--- config.mk ---
export PLATFORM = asap7
export DESIGN_NAME = switch_in_port
export DESIGN_NICKNAME = d
export VERILOG_FILES = /design/src/rtl/switch_in_port.sv
export SDC_FILE = /design/constraint.sdc
export NUM_CORES = 1
export LEC_CHECK = 0
export ABC_AREA = 1
export BUFFER_PORTS_ARGS = -buffer_cell BUFx2_ASAP7_75t_R
export CAP_MARGIN = 25
export CORE_ASPECT_RATIO = 1.1
export CORE_MARGIN = 1
export CORE_UTILIZATION = 32
export CORNER = TC
export CTS_CLUSTER_DIAMETER = 5
export DETAILED_ROUTE_END_ITERATION = 10
export SETUP_SLACK_MARGIN = 30.0
export SYNTH_ARGS = -nofsm -noshare
export SYNTH_HDL_FRONTEND = slang
export SYNTH_SLANG_ARGS = --single-unit
--- constraint.sdc ---
# times in ps, capacitances in fF
create_clock -name pll0_100MHz -period 410 [get_ports pll0_100MHz]
set_input_delay 61.5 -clock pll0_100MHz [delete_from_list [all_inputs] [get_ports pll0_100MHz]]
set_output_delay 61.5 -clock pll0_100MHz [all_outputs]
set_load 2 [all_outputs]
--- src/rtl/switch_in_port.sv ---
// rtl/switch_in_port.sv - DIP switch IN port: sync, debounce, FF data / FE change-status with clear-on-read
module switch_in_port #(
    parameter int TICK_DIV   = 100000,
    parameter int DB_SAMPLES = 4
) (
    input  logic       pll0_100MHz,
    input  logic       reset,
    input  logic [7:0] swRaw,
    input  logic [7:0] cpuAddr,
    input  logic       cpuIORQ_n,
    input  logic       cpuRD_n,
    input  logic       cpuM1_n,
    output logic [7:0] portInData,
    output logic       portInSel,
    output logic [7:0] swState
);

    localparam int CNT_W = (TICK_DIV > 2) ? $clog2(TICK_DIV) : 1;
    localparam logic [CNT_W-1:0] TICK_LAST = CNT_W'(TICK_DIV - 1);
    localparam logic [0:0] ST_IDLE   = 1'b0;
    localparam logic [0:0] ST_ACTIVE = 1'b1;

    logic [7:0] sw_meta;
    logic [7:0] sw_sync_raw;
    logic [7:0] sw_sync;

    always_ff @(posedge pll0_100MHz) begin
        if (reset) begin
            sw_meta     <= '0;
            sw_sync_raw <= '0;
        end else begin
            sw_meta     <= swRaw;
            sw_sync_raw <= sw_meta;
        end
    end

    // Switches pull low when DOWN, so invert to get 1 = DOWN.
    assign sw_sync = ~sw_sync_raw;

    logic [CNT_W-1:0] tick_cnt;
    logic             tick;

    assign tick = (tick_cnt == TICK_LAST);

    always_ff @(posedge pll0_100MHz) begin
        if (reset || tick) begin
            tick_cnt <= '0;
        end else begin
            tick_cnt <= tick_cnt + CNT_W'(1);
        end
    end

    logic [DB_SAMPLES-1:0][7:0] hist;
    logic [DB_SAMPLES-1:0][7:0] hist_nxt;
    logic [7:0]                 sw_state;
    logic [7:0]                 state_nxt;
    logic                       chg_evt;

    assign hist_nxt = {hist[DB_SAMPLES-2:0], sw_sync};

    // Acceptance looks at the history as it will be after this tick's shift,
    // so swState moves together with the shift and then holds until the next tick.
    always_comb begin
        logic all_one;
        logic all_zero;
        state_nxt = sw_state;
        all_one   = 1'b0;
        all_zero  = 1'b0;
        if (tick) begin
            for (int b = 0; b < 8; b++) begin
                all_one  = 1'b1;
                all_zero = 1'b1;
                for (int i = 0; i < DB_SAMPLES; i++) begin
                    all_one  = all_one & hist_nxt[i][b];
                    all_zero = all_zero & ~hist_nxt[i][b];
                end
                if (all_one) begin
                    state_nxt[b] = 1'b1;
                end else if (all_zero) begin
                    state_nxt[b] = 1'b0;
                end
            end
        end
    end

    assign chg_evt = |(state_nxt ^ sw_state);

    always_ff @(posedge pll0_100MHz) begin
        if (reset) begin
            hist     <= '0;
            sw_state <= '0;
        end else begin
            if (tick) begin
                hist <= hist_nxt;
            end
            sw_state <= state_nxt;
        end
    end

    assign swState = sw_state;

    logic       rd_act;
    logic       addr_hit;
    logic [0:0] trk_state;
    logic       lat_fe;
    logic       cur_fe;
    logic       clr_pulse;
    logic       st_chg;
    logic       st_ovr;
    logic [7:0] status_byte;

    assign addr_hit = (cpuAddr == 8'hFF) || (cpuAddr == 8'hFE);
    assign rd_act   = !cpuIORQ_n && !cpuRD_n && cpuM1_n && addr_hit;

    // Once a cycle is active the latched address decides what is returned.
    assign cur_fe    = (trk_state == ST_ACTIVE) ? lat_fe : (cpuAddr == 8'hFE);
    assign clr_pulse = (trk_state == ST_ACTIVE) && !rd_act && lat_fe;

    always_ff @(posedge pll0_100MHz) begin
        if (reset) begin
            trk_state <= ST_IDLE;
            lat_fe    <= 1'b0;
        end else begin
            case (trk_state)
                ST_IDLE: begin
                    if (rd_act) begin
                        trk_state <= ST_ACTIVE;
                        lat_fe    <= (cpuAddr == 8'hFE);
                    end
                end
                default: begin
                    if (!rd_act) begin
                        trk_state <= ST_IDLE;
                    end
                end
            endcase
        end
    end

    // A change landing on the clear clock wins so no event is ever lost.
    always_ff @(posedge pll0_100MHz) begin
        if (reset) begin
            st_chg <= 1'b0;
            st_ovr <= 1'b0;
        end else if (chg_evt) begin
            st_chg <= 1'b1;
            st_ovr <= st_ovr | st_chg;
        end else if (clr_pulse) begin
            st_chg <= 1'b0;
            st_ovr <= 1'b0;
        end
    end

    assign status_byte = {6'b0, st_ovr, st_chg};

    always_ff @(posedge pll0_100MHz) begin
        if (reset) begin
            portInSel  <= 1'b0;
            portInData <= '0;
        end else begin
            portInSel <= rd_act;
            if (!rd_act) begin
                portInData <= '0;
            end else if (cur_fe) begin
                portInData <= status_byte;
            end else begin
                portInData <= sw_state;
            end
        end
    end

endmodule

# --- Yosys cells after proc, flatten, opt, wreduce, memory -nomap -nowiden ---
# Index checks and enable logic that the tools add are counted.
word_totals:
  reg_bits: 78
  latchBits: 0
  mem_bits_rw: 0
  mem_bits_ro: 0
  in_bits: 21
  out_inout_bits: 17
  elab_cells: 141
  mem_count: 0
classes:
  addsub: 1
  multipliers: 0
  n_div: 0
  order_cmp: 0
  n_eq_ne: 3
  shifts: 0
  muxes: 23
  bitwise_logic: 85
  reduce_logical: 15
op_table:
  columns: ["op", "n"]
  rows:
  - ["1-bit AND", 48]
  - ["1-bit inverter", 34]
  - ["1-bit two-way mux", 21]
  - ["17-bit by 1-bit adder with 17-bit output, second input constant", 1]
  - ["17-bit == test, second input constant", 1]
  - ["8-bit == test, second input constant", 2]
  - ["8-bit two-way mux", 1]
  - ["8-bit inverter", 1]
  - ["8-bit OR reduction", 1]
  - ["8-bit bitwise XOR", 1]
  - ["1-bit logical AND", 5]
  - ["1-bit logical NOT", 3]
  - ["3-bit OR reduction", 1]
  - ["1-bit logical OR", 2]
  - ["2-bit two-way mux", 1]
  - ["2-bit AND reduction", 1]
  - ["2-bit nonzero test", 1]
  - ["2-bit OR reduction", 1]
  - ["1-bit bitwise OR", 1]

# --- Logic depth before layout (Yosys ltp) ---
# Gate-level depths: netlist of the first run.
depth:
  depth_word: 11
  mapped_depth: 12
  depth_no_buf: 11

# --- Worst setup path after synthesis of the first run ---
# OpenSTA, ideal clock, no wires.
synth_path:
  kind: "reg2reg"
  start: "register tick_cnt[0]"
  end: "register tick_cnt[12]"
  setup_time_ps: 20.3
  t_arrival_ps: 277.6
  required_ps: 389.7
  path_slack_ps: 112.1
  stages_incl_launch_ff: 12
  n_path_buf: 0
  period_less_slack_ps: 297.9
  cell_sequence: "DFFHQNx1 -> NOR2x2 -> NAND2x2 -> NOR2x2 -> NAND2x2 -> NOR2x2 -> NAND2x2 -> NOR2x2 -> NAND2x2 -> NOR2x2 -> XOR2x2 -> NOR2x2"
synth_via:
  elab_chain_len: 2
  word_cells_on_any_way: 3
  classes_between: "add/sub (1); eq/ne (1); reduce/logical (1)"
synth_rtl:
  columns: ["element", "line", "source"]
  rows:
  - ["start, declared", "40", "logic [CNT_W-1:0] tick_cnt;"]
  - ["start signal, assigned", "49", "tick_cnt <= tick_cnt + CNT_W'(1);"]
  - ["branches (longest 2 deep; another with 17-bit by 1-bit adder with 17-bit output)", null, null]
# Several ways; the timed one is not identified.
# A chain may end at the register's enable or synchronous reset.

# --- Final worst setup path of the first run ---
layout_path:
  start: "register tick_cnt[13]"
  end: "register st_chg"
layout_via:
  elab_chain_len: 5
  word_cells_on_any_way: 6
  classes_between: "eq/ne (1); mux (2); bitwise (1); reduce/logical (2)"
layout_rtl:
  columns: ["element", "line", "source"]
  rows:
  - ["17-bit == test *", "43", "assign tick = (tick_cnt == TICK_LAST);"]
  - ["8-bit two-way mux *", "69", "if (tick) begin"]
  - ["8-bit bitwise XOR *", "86", "assign chg_evt = |(state_nxt ^ sw_state);"]
  - ["8-bit OR reduction *", "86", null]
  - ["1-bit two-way mux or 2-bit nonzero test (tied branches)", null, null]
  - ["end signal, assigned", "143", "st_chg <= 1'b0;"]
  - ["end signal, assigned", "146", "st_chg <= 1'b1;"]
  - ["end signal, assigned", "149", "st_chg <= 1'b0;"]
  - ["end, declared", "108", "logic st_chg;"]
# Every way passes the cells marked *; elsewhere a longest branch is shown, timed or not.

==> results summary, run 1 <==
The flow ran to the end, and the final reports show no timing, DRC or antenna violations. The leakage power summed over all cells is around 54 nW. The count of antenna diodes in the layout came out at 0.

The number of pins with negative max-slew slack in the final report was 0. The routed layout has around 3100 vias. The clock tree synthesis step divided the H-tree into 3 levels. Counting the buffers created by CTS gives 9.

The buffer and inverter count on the worst path came out at 2. The number of I/O pins came out at 38. Among all stages on the critical path, the largest delay is contributed by DFFHQNx1_ASAP7_75t_R.

The portion of the clock cycle consumed by the worst path in the final layout came out at 80.93%. The number of clock sinks came out at 77. In this run the critical register-to-register path is launched from tick_cnt[13]$_SDFF_PP0_. The number of buffers inserted to repair setup after CTS came out at 0. The number of global-route vias before repair came to about 3200. The slew of the pin with the lowest slew margin came out at between 150 and 200 ps. On the final layout, the worst clock skew is approximately 4.6 ps. Compared with the post-synthesis result, the final layout area differs by 14.37%. The max-cap check violation count is 0.

The number of search-and-repair iterations in the first detailed-routing pass is 3. The largest delay contributor family on the critical path is simple AND/OR/NAND/NOR gates. The max-slew headroom at the worst pin is between 30% and 40%. The utilization after layout is 37.04%. The number of routed nets with antenna violations is 0. The placed wire-length estimate after detailed placement came out at roughly 600 µm.

The startpoint of the tightest hold check path is swRaw[7]. Dividing total power by cell area gives a power density of just over 7000 mW/mm². The number of distinct library cell variants in the gate-level netlist after synthesis is 26.

The critical path starts at tick_cnt[13]$_SDFF_PP0_. The required arrival time at the worst endpoint came out at ~460 ps. Post-CTS repair changed the size of 0 cells. The shortest clock period the worst path allows after layout is 331.8 ps. The aggregate negative setup slack is 0 ps. The clock root buffer master is BUFx4_ASAP7_75t_R. Traced cell by cell, the critical path runs through INVx1 > NOR3x1 > NAND2x1 > NOR3x1 > BUFx6f > AND3x1 > NOR2x1 > NAND2x1 > NOR3x1 > AOI21x1.

VDD sags by at most 2.422 mV. The total count of hold-check failures in the final report came out at 0. The initialized floorplan defines 49 standard-cell rows. The die area came out at about 220 µm². STA classifies the critical path startpoint as a register. The synthesized instance count came out at 398. The DRC marker count from the first detailed-route iteration came out at between 40 and 50. The core box area came out at 160.0 µm². The first-pass GRT wire length came out at 1.358 mm. Setup violations remaining at the end of the flow were counted as 0. The cell repeated most along the worst path is NOR3x1_ASAP7_75t_R. The fraction of layout cells with a size suffix above 1 came out at 29.35%.

The cell area after synthesis came out at between 50 and 60 µm². The die outline height is 15.35 µm. The total design power came out at around 430 µW. For this run, the number of Yosys warnings is 1. Once the floorplan was initialized, standard cells occupied 32.39% of the core.

By area the synthesized netlist is led by DFFHQNx1_ASAP7_75t_R 43%, NAND2x1_ASAP7_75t_R 6.9%, AOI21x1_ASAP7_75t_R 6.3%. In the routed design, unresolved DRC markers number 0. Summed over all layers, the global routing overflow is 0.

The average wire per standard cell came out at between 1 and 1.5 µm. The clock latency reported for the late side of the worst-skew pair is 65 ps. TritonCTS built the clock tree. After the flow finishes, the layout carries non-filler instances totaling approximately 540. The worst setup path is captured at a register.

The worst min-delay path category is input pin to register. The number of port buffers is 37. Synthesis produced a netlist with a net count of about 420. The quantity of hold-fixing buffers added after cts is 0. The total instance count after detailed placement came out at ~530. The register clock-pin slew on the reported worst setup and hold paths is 25 ps. The post-synthesis area per instance is 0.1302 µm². The global placement routability congestion came out at ~0.50. Across all hold checks on the routed design, the worst slack comes to around 13 ps.

The cell taking the most area after synthesis is DFFHQNx1_ASAP7_75t_R. The upper clock frequency limit is between 3000 and 4000 MHz. The highest fanout seen on the critical path came out at 29.

The arrival time at the worst endpoint is 382 ps. The filler cells instantiated in the layout total roughly 750. The total wire length after detailed routing is between 700 and 800 µm.

Entering global routing, the biggest net connects 30 pins. The all-layer global routing usage is under 10%. Sequential cells were found to cover a little over two fifths of the synthesized design area. The net count of the finished layout is 459. The area share of the largest cell type after synthesis is a little over two fifths.

The worst stage delay on the critical path came out at between 70 and 80 ps. The critical path is of the register to register type. The horizontal die dimension came out at 14.13 µm. The detail-routed via count per cell is approximately 5.8. The register bit count reported by yosys came out at between 70 and 80. Setup repair after global routing left no endpoint under its margin. The clock passes through at most 2 buffers.
metrics by stage:
step | instance area, µm² | setup WS [ps]
global placement | 56.93 | 86.66
global route | 59.28 | 62.51
CTS | 59.28 | 79.48
detailed placement | 56.93 | 79.62
floorplan | 51.83 | 112.1
finish | 59.28 | 78.20
metal layers:
layer | track usage, % | up-vias | wire length (µm)
M7 | 0 | - | 0
M6 | 0 | 0 | 0
M5 | 2.488 | 0 | 35
M4 | 2.078 | 32 | 45
M3 | 9.880 | 92 | 383
M2 | 10.12 | 1633 | 321
M1 | - | 1365 | -
registers in the layout, summed over array words and instances (netlist names):
name / flops
hist: 24
lat_fe: 1
sw_meta: 8
sw_sync_raw: 8
st_ovr: 1
st_chg: 1
portInData: 8
tick_cnt: 17
swState: 8
trk_state: 1
cells by family (layout without fill, tap and decap cells):
family                 count (synthesis)  count (layout)  synth area share (%)
XOR/XNOR                               1               1                0.3094
flip-flops                            77              77                 43.32
buffers and inverters                 73             118                 7.173
AND/OR/NAND/NOR                      149             149                 29.56
AO/OA/AOI/OAI                         98              98                 19.63
worst paths after layout:
check                                   end  slack, ps  cells past startpoint
setup / recovery        st_chg$_SDFFE_PP0P_         78                     10
hold / removal        sw_meta[7]$_SDFF_PP0_         13                      2
setup reg to reg        st_chg$_SDFFE_PP0P_         78                     10
hold reg to reg   sw_sync_raw[3]$_SDFF_PP0_         45                      1
cells in the mapped netlist:
library cell,n
AOI21x1_ASAP7_75t_R,28
NAND3x1_ASAP7_75t_R,12
OR4x1_ASAP7_75t_R,2
OR3x1_ASAP7_75t_R,2
INVx2_ASAP7_75t_R,3
DFFHQNx1_ASAP7_75t_R,77
NAND3x2_ASAP7_75t_R,1
OAI21x1_ASAP7_75t_R,3
BUFx4f_ASAP7_75t_R,1
AND3x1_ASAP7_75t_R,26
INVx1_ASAP7_75t_R,56
OA211x2_ASAP7_75t_R,8
XOR2x2_ASAP7_75t_R,1
AND3x2_ASAP7_75t_R,1
BUFx2_ASAP7_75t_R,11
NOR3x1_ASAP7_75t_R,6
AND2x2_ASAP7_75t_R,13
NAND2x1_ASAP7_75t_R,41
AND4x1_ASAP7_75t_R,2
NAND2x2_ASAP7_75t_R,4
OA21x2_ASAP7_75t_R,32
INVx4_ASAP7_75t_R,1
NOR2x2_ASAP7_75t_R,8
BUFx3_ASAP7_75t_R,1
AO21x1_ASAP7_75t_R,27
NOR2x1_ASAP7_75t_R,31
power by group:
group	switching, mW	total [mW]	internal [mW]
logic	0.00728	0.0144	0.00709
registers	0.00198	0.225	0.223
clock network	0.0795	0.186	0.107
worst register-to-register path, stage by stage, from the launching register on:
cell                  delay (ps)
DFFHQNx1_ASAP7_75t_R          72
INVx1_ASAP7_75t_R             28
NOR3x1_ASAP7_75t_R            17
NAND2x1_ASAP7_75t_R           14
NOR3x1_ASAP7_75t_R            38
BUFx6f_ASAP7_75t_R            44
AND3x1_ASAP7_75t_R            40
NOR2x1_ASAP7_75t_R            14
NAND2x1_ASAP7_75t_R           16
NOR3x1_ASAP7_75t_R            21
AOI21x1_ASAP7_75t_R           15
placed cells by master (no fill, tap or decap), types with 2 or more instances in the layout:
cell | netlist | final
AND3x1_ASAP7_75t_R | 26 | 26
NOR3x1_ASAP7_75t_R | 6 | 6
BUFx10_ASAP7_75t_R | 0 | 4
OA21x2_ASAP7_75t_R | 32 | 32
BUFx6f_ASAP7_75t_R | 0 | 2
AND2x2_ASAP7_75t_R | 13 | 13
BUFx4_ASAP7_75t_R | 0 | 9
AND4x1_ASAP7_75t_R | 2 | 2
INVx1_ASAP7_75t_R | 56 | 56
OR3x1_ASAP7_75t_R | 2 | 2
NOR2x1_ASAP7_75t_R | 31 | 31
INVx2_ASAP7_75t_R | 3 | 3
NAND2x1_ASAP7_75t_R | 41 | 41
BUFx2_ASAP7_75t_R | 11 | 37
AO21x1_ASAP7_75t_R | 27 | 27
OR4x1_ASAP7_75t_R | 2 | 2
NAND3x1_ASAP7_75t_R | 12 | 12
AOI21x1_ASAP7_75t_R | 28 | 28
OAI21x1_ASAP7_75t_R | 3 | 3
OA211x2_ASAP7_75t_R | 8 | 8
DFFHQNx1_ASAP7_75t_R | 77 | 77
BUFx3_ASAP7_75t_R | 1 | 3
NOR2x2_ASAP7_75t_R | 8 | 8
NAND2x2_ASAP7_75t_R | 4 | 4
area by class of cell:
class | count | area (µm²) | share of cell area (%)
Clock buffer | 14 | 2.172 | 3.665
Clock inverter | 2 | 0.1750 | 0.2951
Inverter | 60 | 2.712 | 4.575
Multi-Input combinational cell | 248 | 25.66 | 43.29
Sequential cell | 77 | 22.45 | 37.88
Tap cell | 98 | 2.858 | 4.820
Timing Repair Buffer | 42 | 3.251 | 5.485
No activity file was read; power rests on OpenSTA's default activity.
==> run 2: changes to the inputs <==
Settings changed: ABC_AREA 1 to 0.
Clock period 410 ps to 318 ps, I/O delays scaled along.
==> run 2 against run 1 <==
  * Cell area decreased by 4.6%
  * Worst hold slack improved by 5.7 ps
  * Critical path depth decreased by 5
  * Die area decreased by 5.6%
  * Clock power about the same
  * Non-clock buffer count increased by 18
==> results summary, run 2 <==
Run status: complete, no violations (unchanged). The number of cell rows came out at 47 (was 49). The all-layer global routing usage is 4.921% (was 5.007%). The number of synthesis warnings is 1 (unchanged). The overall via count from detail_route is 3214 (was 3122). The clock root buffer master is BUFx4_ASAP7_75t_R (unchanged). The number of distinct library cell variants in the gate-level netlist after synthesis came to 28 (was 26). The post-synthesis net count is 388 (was 419).

The portion of the clock cycle consumed by the worst path in the final layout came to 88.79% (was 80.93%). The number of routed nets with antenna violations came out at 0 (unchanged). The worst clock skew on the final layout came out at 4.479 ps (was 4.578 ps). The max-slew headroom at the worst pin is 78.62% (was 38.50%).

Most instantiated cells after synthesis: 77 x DFFHQNx1_ASAP7_75t_R, 58 x INVx1_ASAP7_75t_R, 40 x NAND2x1_ASAP7_75t_R (was 77 x DFFHQNx1_ASAP7_75t_R, 56 x INVx1_ASAP7_75t_R, 41 x NAND2x1_ASAP7_75t_R). Biggest area contributors in the synthesized netlist: DFFHQNx1_ASAP7_75t_R 46%, OA211x2_ASAP7_75t_R 7.9%, NAND2x1_ASAP7_75t_R 7.2% (was DFFHQNx1_ASAP7_75t_R 43%, NAND2x1_ASAP7_75t_R 6.9%, AOI21x1_ASAP7_75t_R 6.3%). The worst setup slack after layout was 35.65 ps (was 78.20 ps). The horizontal die dimension is 13.74 µm (was 14.13 µm). The register ranked first by flip-flop count is hist (unchanged).

The clock group share of total power is 37.6% (was 43.7%). The synthesized instance count came to 367 (was 398). The total wire length after detailed routing is 818 µm (was 786 µm). The H-tree depth reported by CTS is 3 (unchanged). The number of DRC violations after detailed routing is 0 (unchanged).

The highest fanout seen on the critical path was 8 (was 29). The sequential share of power is 58.2% (was 52.9%). The count of endpoints failing setup in the final report is 0 (unchanged).

The aggregate negative setup slack came out at 0 ps (unchanged). The post-synthesis async set-or-reset flop share is 0% (unchanged). The fraction of power consumed by combinational cells came out at 4.2% (was 3.4%). The shortest clock period the worst path allows after layout came out at 282.4 ps (was 331.8 ps). The number of nets in the layout is 443 (was 459). The switching portion of total power is 20.72% (was 20.85%). Unrepaired setup endpoints after global routing: true (was false). The power dissipated by switching net loads came out at 103.4 µW (was 88.75 µW). The TritonCTS clock tree is built (unchanged). The upper clock frequency limit is 3542 MHz (was 3014 MHz). The arrival time at the worst endpoint is 332 ps (was 382 ps). The placed wire-length estimate after detailed placement came out at 600.5 µm (was 583 µm). The leakage power summed over all cells is 51.63 nW (was 54.12 nW). The number of flip-flops under the largest register name is 24 (unchanged). The fraction of layout cells with a size suffix above 1 came to 31.37% (was 29.35%).

The worst-case vdd ir drop is 2.005 mV (was 2.422 mV). The element type at the critical path end is a register (unchanged). The number of port buffers is 37 (unchanged). The detail-routed via count per cell was 6.205 (was 5.771). The post-synthesis area per instance is 0.1321 µm² (was 0.1302 µm²). The fill cell total of the finished layout came to 701 (was 753). The initial core utilization was 32.76% (was 32.39%).

The number of search-and-repair iterations in the first detailed-routing pass is 4 (was 3). The multi-input combinational cell area is 22.38 µm² (was 25.66 µm²). The DRC marker count from the first detailed-route iteration came to 83 (was 46).

The number of standard cells in the layout, taps in and fillers out came out at 518 (was 541). The most repeated cell in the gate-level netlist after synthesis is DFFHQNx1_ASAP7_75t_R (unchanged). The maximum number of pins on one net before global-route repair is 28 (was 30). The max-cap check violation count is 0 (unchanged).

The ratio of total power to cell area came out at 8827 mW/mm² (was 7180 mW/mm²). The remaining global-route overflow came out at 0 (unchanged). The clock buffer count from CTS is 9 (unchanged).

The maximum clock insertion buffer count was 2 (unchanged). The count of antenna diodes in the layout is 0 (unchanged). Top flop regs: hist (24), tick_cnt (17) (unchanged). The cell area after synthesis is 48.49 µm² (was 51.83 µm²). The first-pass GRT wire length came out at 1.324 mm (was 1.358 mm). The cell taking the most area after synthesis is DFFHQNx1_ASAP7_75t_R (unchanged). The number of global-route vias before repair came to 3021 (was 3163). The area of all sequential standard cells came out at 22.45 µm² (unchanged). The area share of the largest cell type after synthesis came out at 46.30% (was 43.32%). The clock latency reported for the late side of the worst-skew pair is 63 ps (was 65 ps).

The number of pins with negative max-slew slack in the final report came out at 0 (unchanged). The slew of the pin with the lowest slew margin is 68.43 ps (was 196.8 ps). The core box area was 148.0 µm² (was 160.0 µm²). The kind of start point of the critical path was a register (unchanged). The sequential element share of the synthesized area came out at 46.30% (was 43.32%). The start-to-end type of the worst setup path is register to register (unchanged). The number of I/O pins is 38 (unchanged). The total instance count after detailed placement is 494 (was 525). The required arrival time at the worst endpoint came out at 368 ps (was 460 ps). The register clock-pin slew on the reported worst setup and hold paths came out at 23 ps (was 25 ps). Most frequent cells in the layout: 77 x DFFHQNx1_ASAP7_75t_R, 58 x INVx1_ASAP7_75t_R, 45 x BUFx2_ASAP7_75t_R (was 77 x DFFHQNx1_ASAP7_75t_R, 56 x INVx1_ASAP7_75t_R, 41 x NAND2x1_ASAP7_75t_R). The die outline height came out at 14.91 µm (was 15.35 µm). The total design power is 498.9 µW (was 425.6 µW).

The global placement routability congestion came out at 0.5557 (was 0.5032). The setup slack at placement came out at 26.70 ps (was 79.62 ps). The post-synthesis to final-layout area growth is 16.57% (was 14.37%). The total count of hold-check failures in the final report came out at 0 (unchanged). The flip-flop cell with the highest count after synthesis is DFFHQNx1_ASAP7_75t_R (unchanged). The average wire per standard cell is 1.579 µm (was 1.453 µm). The leading cell type in the layout, fill and taps excluded is DFFHQNx1_ASAP7_75t_R (unchanged). The worst min-delay path category is input pin to register (unchanged). The internal power consumption came out at 395.5 µW (was 336.8 µW). The die area came out at 204.8 µm² (was 216.9 µm²). The number of clock sinks came out at 77 (unchanged). The register bit count reported by yosys came out at 77 (unchanged).
-- run 2: timing repair --
item                                    in CTS  in global routing
gates resized for setup                      1                  2
hold buffers                                 0                  8
pin swaps                                    2                  1
setup buffers                                2                  1
endpoints found under the hold margin        0                  8
endpoints found under the setup margin       9                 19
-- run 2: layout make-up --
type	count	area share, %
Tap cell	94	4.849
Inverter	58	4.488
Clock buffer	13	2.915
Sequential cell	77	39.72
Timing Repair Buffer	60	8.434
Multi-Input combinational cell	216	39.59
-- run 2: final timing paths --
check	from	slack (ps)	endpoint	cells past startpoint
worst max-delay path	tick_cnt[4]$_SDFF_PP0_	36	tick_cnt[13]$_SDFF_PP0_	5
worst min-delay path	swRaw[0]	19	sw_meta[0]$_SDFF_PP0_	3
worst min register to register	sw_meta[3]$_SDFF_PP0_	45	sw_sync_raw[3]$_SDFF_PP0_	1
worst max register to register	tick_cnt[4]$_SDFF_PP0_	36	tick_cnt[13]$_SDFF_PP0_	5
-- run 2: kinds of logic (layout without fill, tap and decap cells) --
group           count (synthesis)  count (layout)  synth area share (%)
buf+inv                        74             131                 7.727
simple gates                  149             149                 28.89
flops                          77              77                 46.30
xor+xnor                        4               4                 1.383
compound gates                 63              63                 15.69
-- run 2: critical path, stage by stage, from the launching register on --
cell and delay (ps):
DFFHQNx1_ASAP7_75t_R 57, OR5x2_ASAP7_75t_R 72, OR5x1_ASAP7_75t_R 61, OR3x1_ASAP7_75t_R 38
NAND2x1_ASAP7_75t_R 12, OA211x2_ASAP7_75t_R 28
-- run 2: routing by layer --
metal | wire length (µm) | track usage (%)
M7 | 0 | 0
M6 | 0 | 0
M5 | 32 | 2.100
M4 | 48 | 1.509
M3 | 388 | 9.295
M2 | 349 | 11.21
-- run 2: metrics by stage --
step / instance area, µm² / hold slack (ps) / util [%]
2_1_floorplan: 48.49 / 45.10 / -
3_3_place_gp: 53.95 / 45.88 / 36.45
3_5_place_dp: 53.95 / 45.57 / 36.45
4_1_cts: 55.83 / 0.3383 / 37.72
5_1_grt: 56.53 / 15.16 / 38.19
6_report: 56.53 / 18.88 / 38.19
-- run 2: power by group through the flow --
stage	Clock [mW]	Sequential, mW	Combinational [mW]
2_1_floorplan	0	0.302	0.0121
3_3_place_gp	0	0.302	0.0193
3_5_place_dp	0	0.302	0.0195
4_1_cts	0.191	0.290	0.0197
5_1_grt	0.199	0.290	0.0223
6_report	0.188	0.290	0.0212
==> run 3: changes to the inputs <==
Settings changed: CORE_MARGIN 1 to 1.5, CORE_UTILIZATION 32 to 50, PLACE_DENSITY set to 0.71.
==> run 3 against run 2 <==
  * Critical path depth unchanged
  * Register-to-register slack got worse by 3 ps
  * Count of clock-buffer cells in the layout increased by 2
  * Critical endpoint unchanged
  * Largest cell class unchanged
==> results summary, run 3 (synthesis results as in run 2) <==
The number of clock sinks came out at 77 (unchanged). The worst min-delay path category is input pin to register (unchanged). The aggregate negative setup slack came out at 0 ps (unchanged).

The upper clock frequency limit came out at 3501 MHz (was 3542 MHz). The fraction of layout cells with a size suffix above 1 came out at 32.25% (was 31.37%). The highest fanout seen on the critical path is 6 (was 8). The total wire length after detailed routing is 821 µm (was 818 µm). The all-layer global routing usage is 6.087% (was 4.921%). The register ranked first by flip-flop count is hist (unchanged). The end of the worst register-to-register path is tick_cnt[13]$_SDFF_PP0_ (unchanged). The number of cell rows is 37 (was 47). The highest routed metal layer was M5 (unchanged). The wire length the detailed router placed on M2 is 323 µm (was 349 µm). The count of endpoints failing setup in the final report came out at 0 (unchanged).

The global placement routability congestion is 0.5253 (was 0.5557). The number of port buffers is 37 (unchanged). The depth of the worst hold-timing path is 3 (unchanged). The initial core utilization is 51.96% (was 32.76%). The maximum clock insertion buffer count came out at 2 (unchanged). Run status: complete, no violations (unchanged).

The number of cell instances on the worst register-to-register path is 5 (unchanged). The ratio of total power to cell area was 8883 mW/mm² (was 8827 mW/mm²). The end point of the worst hold path is sw_meta[7]$_SDFF_PP0_ (was sw_meta[0]$_SDFF_PP0_). The clock root buffer master is BUFx2_ASAP7_75t_R (was BUFx4_ASAP7_75t_R). The fill cell total of the finished layout is 480 (was 701). The die area came to 165.1 µm² (was 204.8 µm²). The H-tree depth reported by CTS is 3 (unchanged).

The clock latency reported for the late side of the worst-skew pair came out at 64 ps (was 63 ps). The number of DRC violations after detailed routing was 0 (unchanged). The die outline height was 13.33 µm (was 14.91 µm). The register-to-register setup slack came to 32 ps (was 36 ps). The total length of routed M3 wires came out at 392 µm (was 388 µm). The average wire per standard cell is 1.626 µm (was 1.579 µm).

The number of search-and-repair iterations in the first detailed-routing pass came out at 2 (was 4). The number of nets in the layout is 447 (was 443). The detail-routed via count per cell is 6.570 (was 6.205). The element type at the critical path end is a register (unchanged). The internal power consumption is 392.8 µW (was 395.5 µW). The total design power is 500.9 µW (was 498.9 µW).

The sequential share of power came to 57.7% (was 58.2%). Worst-path cell chain: OR5x2 > OR5x1 > OR3x1 > NAND2x1 > OA211x2 (unchanged). The placed wire-length estimate after detailed placement was 573.8 µm (was 600.5 µm). The remaining global-route overflow came to 0 (unchanged). Most frequent cells in the layout: 77 x DFFHQNx1_ASAP7_75t_R, 58 x INVx1_ASAP7_75t_R, 55 x BUFx2_ASAP7_75t_R (was 77 x DFFHQNx1_ASAP7_75t_R, 58 x INVx1_ASAP7_75t_R, 45 x BUFx2_ASAP7_75t_R).

The largest delay contributor family on the critical path is simple AND/OR/NAND/NOR gates (unchanged). Top flop regs: hist (24), tick_cnt (17) (unchanged). The start-to-end type of the worst setup path is register to register (unchanged).

The core box area is 93.33 µm² (was 148.0 µm²). The post-synthesis to final-layout area growth was 16.30% (was 16.57%). The register clock-pin slew on the reported worst setup and hold paths was 36 ps (was 23 ps). The count of antenna diodes in the layout is 0 (unchanged). The first-pass GRT wire length came out at 1.318 mm (was 1.324 mm). The leakage power summed over all cells came out at 52.40 nW (was 51.63 nW).

The fraction of power consumed by combinational cells came out at 4.4% (was 4.2%). The buffer and inverter count on the worst path was 0 (unchanged). The slew of the pin with the lowest slew margin was 123.0 ps (was 68.43 ps). The critical path depth in cells is 5 (unchanged). The total length of routed M4 wires came out at 71 µm (was 48 µm). The switching portion of total power came to 21.58% (was 20.72%).

The cell with the largest stage delay on the worst path is OR5x2_ASAP7_75t_R (unchanged). The clock group share of total power came out at 37.9% (was 37.6%). The clock buffer count from CTS is 9 (unchanged).

The DRC marker count from the first detailed-route iteration is 75 (was 83). The total count of hold-check failures in the final report is 0 (unchanged). The portion of the clock cycle consumed by the worst path in the final layout came to 89.83% (was 88.79%).

The worst-case vdd ir drop came out at 2.671 mV (was 2.005 mV). The TritonCTS clock tree is built (unchanged). The number of global-route vias before repair is 3001 (was 3021).

The required arrival time at the worst endpoint came to 370 ps (was 368 ps). The shortest clock period the worst path allows after layout is 285.7 ps (was 282.4 ps). The maximum number of pins on one net before global-route repair is 39 (was 28). Unrepaired setup endpoints after global routing: true (unchanged).

The max-slew headroom at the worst pin is 61.56% (was 78.62%). The leading cell type in the layout, fill and taps excluded is DFFHQNx1_ASAP7_75t_R (unchanged). The worst clock skew on the final layout was 5.997 ps (was 4.479 ps). The power dissipated by switching net loads came out at 108.1 µW (was 103.4 µW).

The kind of start point of the critical path is a register (unchanged). The startpoint of the tightest hold check path was swRaw[7] (was swRaw[0]). The number of routed nets with antenna violations came out at 0 (unchanged). The overall via count from detail_route came out at 3318 (was 3214). The max-cap check violation count came out at 0 (unchanged). The startpoint of the worst register-to-register path is tick_cnt[4]$_SDFF_PP0_ (unchanged).

The arrival time at the worst endpoint came to 337 ps (was 332 ps). The number of flip-flops under the largest register name is 24 (unchanged). The worst stage delay on the critical path came to 69 ps (was 72 ps). The horizontal die dimension is 12.39 µm (was 13.74 µm). The number of pins with negative max-slew slack in the final report is 0 (unchanged). The number of I/O pins came out at 38 (unchanged).
==> run 3: changes by cell type in the layout (fill, tap and decap cells not counted), moves of 2 or more <==
cell	before	now
BUFx2_ASAP7_75t_R	45	55
BUFx3_ASAP7_75t_R	12	16
BUFx4_ASAP7_75t_R	9	1
BUFx4f_ASAP7_75t_R	1	3
BUFx6f_ASAP7_75t_R	3	1
==> run 3: timing repair <==
item | in CTS | in global routing
setup buffers | 5 | 3
pin swaps | 1 | 2
hold buffers | 8 | 0
setup endpoints to repair | 29 | 3
hold endpoints to repair | 8 | 0
cloned | 0 | 1
resized for setup | 1 | 1
==> run 3: worst max-delay path by stage <==
stage | from | end | slack, ps
final | tick_cnt[4]$_SDFF_PP0_ | tick_cnt[13]$_SDFF_PP0_ | 32
after global placement | tick_cnt[0]$_SDFF_PP0_ | tick_cnt[16]$_SDFF_PP0_ | 25
after CTS | tick_cnt[0]$_SDFF_PP0_ | tick_cnt[16]$_SDFF_PP0_ | 33
after floorplan | tick_cnt[0]$_SDFF_PP0_ | tick_cnt[16]$_SDFF_PP0_ | 36
after detailed placement | tick_cnt[0]$_SDFF_PP0_ | tick_cnt[16]$_SDFF_PP0_ | 21
after global routing | tick_cnt[4]$_SDFF_PP0_ | swState[2]$_SDFF_PP0_ | 30
==> run 3: cell type report <==
type / count / area, µm² / area share [%]
Sequential cell: 77 / 22.45 / 39.81
Multi-Input combinational cell: 216 / 22.32 / 39.58
Timing Repair Buffer: 64 / 5.132 / 9.100
Inverter: 58 / 2.537 / 4.498
Tap cell: 74 / 2.158 / 3.826
Clock buffer: 15 / 1.720 / 3.051
Clock inverter: 1 / 0.07290 / 0.1293
==> run 3: per-layer routing <==
metal | vias up | GRT usage, %
M1 | 1382 | -
M2 | 1761 | 13.36
M3 | 140 | 11.63
M4 | 35 | 2.052
M5 | 0 | 2.892
M6 | 0 | 0
M7 | - | 0
==> run 3: metrics by stage <==
stage,hold slack (ps),worst slack [ps],area (µm²),instances,utilization (%)
6_report,12.26,32.33,56.40,505,60.43
5_1_grt,4.262,29.57,56.40,505,60.43
4_1_cts,9.233,32.53,56.02,501,60.02
3_5_place_dp,48.31,20.68,53.19,472,56.99
3_3_place_gp,47.99,25.09,53.19,472,56.99
2_1_floorplan,45.10,35.69,48.49,367,-
==> run 3: tightest hold or removal path, delay by kind of cell <==
| family | cells | cell delay [ps] |
|---|---|---|
| buffers and inverters | 2 | 31 |
| and+or+nand+nor | 1 | 17 |
==> run 3: power by group through the flow <==
stage	sequential (mW)	combinational [mW]	clock, mW
floorplan	0.302	0.0121	0
finish	0.289	0.0219	0.190
CTS	0.289	0.0212	0.193
global route	0.289	0.0230	0.201
detailed placement	0.302	0.0185	0
global placement	0.302	0.0182	0
